--- src/rtl/zion_basic_circuit_lib_rr_reg_arbiter.sv ---
// Round-robin arbiter feeding one registered valid/ready stage shared by NUM requesters.
// Latency 1 cycle from input transfer to oVld; oRdy drops while the stage is full and iRdy is low.
module zion_basic_circuit_lib_rr_reg_arbiter #(
  parameter int NUM   = 2,
  parameter int WIDTH = 8,
  parameter int ID_W  = ($clog2(NUM) > 0) ? $clog2(NUM) : 1
) (
  input  logic                 clk,
  input  logic                 rst,
  input  logic [NUM-1:0]       iVld,
  input  logic [NUM*WIDTH-1:0] iDat,
  output logic [NUM-1:0]       oRdy,
  output logic                 oVld,
  output logic [WIDTH-1:0]     oDat,
  output logic [ID_W-1:0]      oId,
  input  logic                 iRdy
);

  if (NUM < 1 || NUM > 64 || WIDTH < 1) begin : g_bad_param
`ifdef CHECK_ERR_EXIT
    $fatal(1, "rr_reg_arbiter: illegal parameters NUM=%0d WIDTH=%0d", NUM, WIDTH);
`else
    $error("rr_reg_arbiter: illegal parameters NUM=%0d WIDTH=%0d", NUM, WIDTH);
`endif
  end

  logic [ID_W-1:0]  ptr;
  logic [ID_W-1:0]  gnt_id;
  logic [NUM-1:0]   grant;
  logic [WIDTH-1:0] gnt_dat;
  logic             found;
  logic             free;
  logic             xfer;

  // Two passes: indices at/after ptr first, then the wrapped-around ones below ptr.
  always_comb begin
    grant   = '0;
    gnt_id  = '0;
    gnt_dat = '0;
    found   = 1'b0;
    for (int i = 0; i < NUM; i++) begin
      if (!found && iVld[i] && (i >= int'(ptr))) begin
        found    = 1'b1;
        grant[i] = 1'b1;
        gnt_id   = ID_W'(i);
        gnt_dat  = iDat[i*WIDTH +: WIDTH];
      end
    end
    for (int i = 0; i < NUM; i++) begin
      if (!found && iVld[i] && (i < int'(ptr))) begin
        found    = 1'b1;
        grant[i] = 1'b1;
        gnt_id   = ID_W'(i);
        gnt_dat  = iDat[i*WIDTH +: WIDTH];
      end
    end
  end

  assign free = !oVld || iRdy;
  // Ready is held off during reset so no requester believes a discarded word was taken.
  assign oRdy = (free && !rst) ? grant : '0;
  assign xfer = found && free && !rst;

  always_ff @(posedge clk) begin
    if (rst) begin
      oVld <= 1'b0;
      oDat <= '0;
      oId  <= '0;
      ptr  <= '0;
    end else if (xfer) begin
      oVld <= 1'b1;
      oDat <= gnt_dat;
      oId  <= gnt_id;
      ptr  <= (gnt_id == ID_W'(NUM - 1)) ? '0 : gnt_id + ID_W'(1);
    end else if (iRdy) begin
      oVld <= 1'b0;
    end
  end

endmodule
--- config.mk ---
export PLATFORM = asap7
export DESIGN_NAME = zion_basic_circuit_lib_rr_reg_arbiter
export DESIGN_NICKNAME = d
export VERILOG_FILES = /design/src/rtl/zion_basic_circuit_lib_rr_reg_arbiter.sv
export SDC_FILE = /design/constraint.sdc
export NUM_CORES = 1
export LEC_CHECK = 0
export ABC_CLOCK_PERIOD_IN_PS = 255
export CAP_MARGIN = 30
export CORE_UTILIZATION = 45
export CORNER = TC
export DETAILED_ROUTE_END_ITERATION = 8
export DONT_BUFFER_PORTS = 1
export GPL_TIMING_DRIVEN = 1
export PLACE_DENSITY = 0.61
export REMOVE_ABC_BUFFERS = 1
export SYNTH_ARGS = -nofsm -noshare
export SYNTH_HDL_FRONTEND = slang
export SYNTH_SLANG_ARGS = --single-unit
--- constraint.sdc ---
# times in ps, capacitances in fF
create_clock -name clk -period 255 [get_ports clk]
set_input_delay 0 -clock clk [delete_from_list [all_inputs] [get_ports clk]]
set_output_delay 0 -clock clk [all_outputs]
set_load 5 [all_outputs]
==> run metrics, run 1 <==
status finished, final reports clean; Pre-antenna DRT Iters 2; critical path type flop to output pin; Worst Hold Class input pin to flop; WL/cell 1.70 um; final worst path period share 87.0%; Starting DRT DRC Count 23; GRT Total Usage 6.31%; core box area 26.6 um^2; area grow syn2layout 21.0%; most frequent cells in the layout BUFx2, INVx1, DFFHQNx1, OA211x2, AND3x1; Max Clk Rate 4.51 GHz; Slew Viols, Final 0; Initial Utilization 46.8%; DP HPWL 169 um; CP Launch Type flop; Max-slew headroom 77.4%; clock root buffer master BUFx2; cells on worst reg2reg path 4; number of distinct library cells after synthesis 22; share of layout cells above drive strength 1 58.9%; via count 909; placed insts 117; Die X 7.26 um; Hold Path Origin rst; Post-CTS Resized 0; Post-Synthesis Cell Area 12.4 um^2; global-route wire length before repair 405 um; Num CTS Buffers 3; critical path endpoint category output pin; die height 7.26 um; Worst path slowest cell DFFHQNx1; Placer Congestion 0.497; Port Buf Inserts 0; Hold Crit Depth 3; critical path required time 255 ps; Max-Cap Viols 0; GRT Residual Overflow 0; clk slew on worst S/H paths 22 ps; leakage power 10.7 nW; IO Pins 33; number of H-tree levels 1; post-synthesis sequential area ratio 25.8%; Clock Tree Buf Depth 2; Ys Warns 1; Die ar. 52.7 um^2; final setup TNS 0 ps; most common cell after layout, fill and taps aside BUFx2; # diodes 0; Setup Skew 1.86 ps; fin nets 134; # DRC 0; Mapped Cells 86; Vias/cell 6.06; Hold EP oId$_SDFFE_PP0P_; Skew-Pair Late Insertion Delay 40 ps; Setup Viol. Count Final 0; R2R Setup Slk 41 ps; post-layout util 56.6%; row count 19; CP Max Fanout 12; # clock sinks 11; pwr/cell area 10300 nW/um^2; Slew @ Worst Pin 72.4 ps; Detail Route Antenna Nets 0; RSZ-0062 raised after global routing no; Post-Route WL 255 um; final hold violations 0; Avg Inst Size Synth 0.145 um^2; register bit total from synthesis 11; largest net degree at the start of global routing 13; CTS tree done; minimum clock period 222 ps; CP Cell Sequence OR2x6 -> AND2x2 -> OA211x2; crit-path max cell delay 65 ps; Post-CTS Setup Bufs 0; crit path DAT 222 ps; Reg2Reg Launch Point oVld$_SDFFE_PP0P_; r2r endpoint oDat[0]$_SDFFE_PP0P_; worst vdd ir 3.97 mV; vias in the first global route 935; post-route insts no fill 150
Yosys cell counts:
| cell type | count | share of area, % |
|---|---|---|
| BUFx4f | 3 | 2.8 |
| AO21x1 | 1 | 0.70 |
| INVx4 | 1 | 0.70 |
| NAND3x2 | 1 | 2.3 |
| OA211x2 | 10 | 9.4 |
| AO31x2 | 8 | 15 |
| BUFx12f | 1 | 2.1 |
| OR2x2 | 1 | 0.70 |
| NOR2x1 | 9 | 6.3 |
| DFFHQNx1 | 11 | 26 |
| BUFx6f | 1 | 1.2 |
| OR2x6 | 1 | 1.4 |
| OA31x2 | 8 | 14 |
| NAND2x1 | 1 | 0.70 |
| AND3x1 | 10 | 7.0 |
| AND2x2 | 1 | 0.70 |
| BUFx3 | 1 | 0.70 |
| BUFx2 | 2 | 1.2 |
| OR3x1 | 1 | 0.70 |
| INVx1 | 12 | 4.2 |
| AOI211x1 | 1 | 1.4 |
| OA21x2 | 1 | 0.82 |
critical path, delay by kind of cell, from the launching register on:
kind | cells | cell delay [ps]
AO/OA/AOI/OAI | 1 | 48
flip-flops | 1 | 65
AND/OR/NAND/NOR | 2 | 68
through the flow:
step | hold WS [ps] | worst slack (ps) | total power [mW] | instance area, um^2
after global routing | 5.72 | 28.1 | 0.160 | 15.0
after detailed placement | -2.14 | 56.7 | 0.111 | 12.6
after global placement | -1.07 | 58.0 | 0.111 | 12.6
after floorplan | -4.31 | 53.9 | 0.107 | 11.4
final | 6.94 | 33.3 | 0.155 | 15.0
after CTS | 5.99 | 32.9 | 0.155 | 15.0
metal layers:
| metal | routed length (um) | vias up | track usage (%) |
|---|---|---|---|
| M1 | - | 355 | - |
| M2 | 84 | 463 | 11.9 |
| M3 | 118 | 69 | 12.2 |
| M4 | 31 | 22 | 3.25 |
| M5 | 22 | 0 | 3.82 |
| M6 | 0 | 0 | 0 |
| M7 | 0 | - | 0 |
kinds of logic (layout without fill, tap and decap cells):
family          after synthesis  after routing  synth area share, %
compound gates               29             29                 41.4
buf+inv                      21             47                 12.9
flops                        11             11                 25.8
simple gates                 25             25                 19.9
final cells by class:
cell class                      instances  area, um^2
Inverter                               13       0.612
Multi-Input combinational cell         54        7.63
Clock buffer                            4       0.292
Tap cell                               38        1.11
Timing Repair Buffer                   30        2.20
Sequential cell                        11        3.21
Fill cell                             139        11.5
flip-flops by register name (all words and copies together), names as in the netlist:
signal  count
ptr         1
oVld        1
oId         1
oDat        8
report_power, final:
part	leakage [nW]	internal (mW)	switching, mW	total, mW
Sequential	2.52	0.0582	0.00426	0.0625
Combinational	7.91	0.0274	0.0311	0.0585
Clock	0.273	0.0159	0.0184	0.0343
Total	10.7	0.101	0.0537	0.155
how the worst max path moves through the flow:
stage,cells past startpoint,slack [ps],to,from
after floorplan,3,54,oDat[0]$_SDFFE_PP0P_,ptr$_SDFFE_PP0P_
after global placement,3,58,oDat[6]$_SDFFE_PP0P_,oVld$_SDFFE_PP0P_
after detailed placement,3,57,oDat[6]$_SDFFE_PP0P_,oVld$_SDFFE_PP0P_
after CTS,3,33,oRdy[0],oVld$_SDFFE_PP0P_
after global routing,3,28,oRdy[0],oVld$_SDFFE_PP0P_
final,3,33,oRdy[0],oVld$_SDFFE_PP0P_
timing repair:
action | in CTS | in global routing
hold endpoints to repair | 11 | 0
hold buffers | 29 | 0
endpoints found under the setup margin | 0 | 0
(Power assumes the default switching activity.)
==> run 2, diff against run 1 <==
- CTS_BUF_LIST: default -> BUFx4_ASAP7_75t_R
- PLACE_DENSITY: 0.61 -> 0.67
==> run 2 against run 1 <==
Compared with the run above:
- power is 7.2% higher
- clock power is 31% higher
- highest routed layer unchanged
- final cell count stayed put
- design area rose by 0.77%
- utilization up 0.44 points
- non-clock buffer count unchanged
- combinational power about the same
- clock skew barely moved
==> run metrics, run 2 (synthesized netlist as in run 1, its figures left out) <==
total chip power 166 uW; RSZ-0062 raised after global routing no; global-route wire length before repair 396 um; area grow syn2layout 21.9%; CP Launch Type flop; # DRC 0; Initial Utilization 46.8%; pwr/cell area 11000 nW/um^2; final worst path period share 89.5%; crit-path max cell delay 63 ps; Vias/cell 5.85; minimum clock period 228 ps; status finished, final reports clean; Detail Route Antenna Nets 0; Num CTS Buffers 3; Setup Viol. Count Final 0; largest net degree at the start of global routing 13; Sequential Power Share 37.8%; Slew Viols, Final 0; Post-Route WL 244 um; worst vdd ir 5.79 mV; WL/cell 1.63 um; GRT Residual Overflow 0; die height 7.26 um; Worst Hold Class input pin to flop; Placer Congestion 0.491; placed insts 117; Int Pwr 114 uW; critical path type flop to output pin; Max Clk Rate 4.38 GHz; Slew @ Worst Pin 71.1 ps; fin nets 134; Worst path slowest cell DFFHQNx1; IO Pins 33; Clock Tree Buf Depth 2; leakage power 10.9 nW; Largest register FFs 8; CP delay by family, top simple AND/OR/NAND/NOR gates; sw frac 31.5%; row count 19; Die ar. 52.7 um^2; Biggest register oDat; clk slew on worst S/H paths 16 ps; Max-slew headroom 77.8%; core box area 26.6 um^2; most frequent cells in the layout BUFx2, INVx1, DFFHQNx1, OA211x2, AND3x1; share of layout cells above drive strength 1 58.9%; DP HPWL 174 um; design area 15.2 um^2; clock root buffer master BUFx4; Setup Skew 1.84 ps; most common cell after layout, fill and taps aside BUFx2; post-route insts no fill 150; Post-CTS Resized 0; # diodes 0; CP Max Fanout 12; Port Buf Inserts 0; combinational power share 35.2%; CTS tree done; critical path required time 255 ps; Pre-antenna DRT Iters 2; area post-placement 12.6 um^2; Die X 7.26 um; NetSw 52.5 uW; Starting DRT DRC Count 17; Max-Cap Viols 0; via count 878; final hold violations 0; Post-CTS Setup Bufs 0; Fillers 152; Clock Power Share 27.0%; vias in the first global route 932; CP Cell Sequence OR2x6 -> AND2x2 -> OA211x2; CP Buf/Inv Count 0; GRT Total Usage 6.08%; post-layout util 57.0%; final setup TNS 0 ps; critical path endpoint category output pin; number of H-tree levels 1; # clock sinks 11; Skew-Pair Late Insertion Delay 48 ps; crit path DAT 228 ps
[run 2: cell count changes in the layout (fill, tap and decap cells not counted)]
cell	previous run	this run
BUFx2	33	29
BUFx4	0	4
[run 2: cell type report]
cell class	count	area [um^2]	area share (%)
clock buffers	4	0.408	2.69
inverters	13	0.612	4.04
multi-input cells	54	7.63	50.3
flip-flops and latches	11	3.21	21.2
well taps	38	1.11	7.31
repair buffers	30	2.20	14.5
[run 2: what timing repair did]
action,in CTS,in global routing
hold endpoints to repair,11,0
hold buffers,29,0
endpoints found under the setup margin,0,0
[run 2: worst paths after layout]
check	to	startpoint	cells after the start	slack, ps
worst max register to register	oDat[7]$_SDFFE_PP0P_	oVld$_SDFFE_PP0P_	4	40
worst max-delay path	oRdy[0]	oVld$_SDFFE_PP0P_	3	27
worst min-delay path	oId$_SDFFE_PP0P_	rst	3	2
worst min register to register	oId$_SDFFE_PP0P_	oId$_SDFFE_PP0P_	2	75
[run 2: power groups by stage]
| stage | clock network (mW) | logic (mW) | registers (mW) |
|---|---|---|---|
| global route | 0.0473 | 0.0610 | 0.0631 |
| CTS | 0.0454 | 0.0589 | 0.0629 |
| detailed placement | 0 | 0.0464 | 0.0644 |
| finish | 0.0450 | 0.0586 | 0.0628 |
| floorplan | 0 | 0.0421 | 0.0648 |
| global placement | 0 | 0.0463 | 0.0643 |
[run 2: stage by stage]
stage / hold slack, ps / worst slack (ps)
after floorplan: -4.31 / 53.9
after global placement: -1.52 / 58.4
after detailed placement: -2.13 / 54.5
after CTS: 0.792 / 26.2
after global routing: 1.97 / 20.9
final: 1.51 / 26.8
[run 2: metal layers]
metal  global-route usage [%]  vias up  wire [um]
M4                       3.49       21         26
M5                       3.49        0         21
M2                       11.2      451         83
M3                       11.8       51        112
M1                          -      355          -
M7                          0        -          0
M6                          0        0          0
[run 2: worst reg2reg max path, stage by stage (launching register included)]
cell and delay, ps:
DFFHQNx1 63, OR2x6 43, NAND3x2 39, OA31x2 42, BUFx2 18
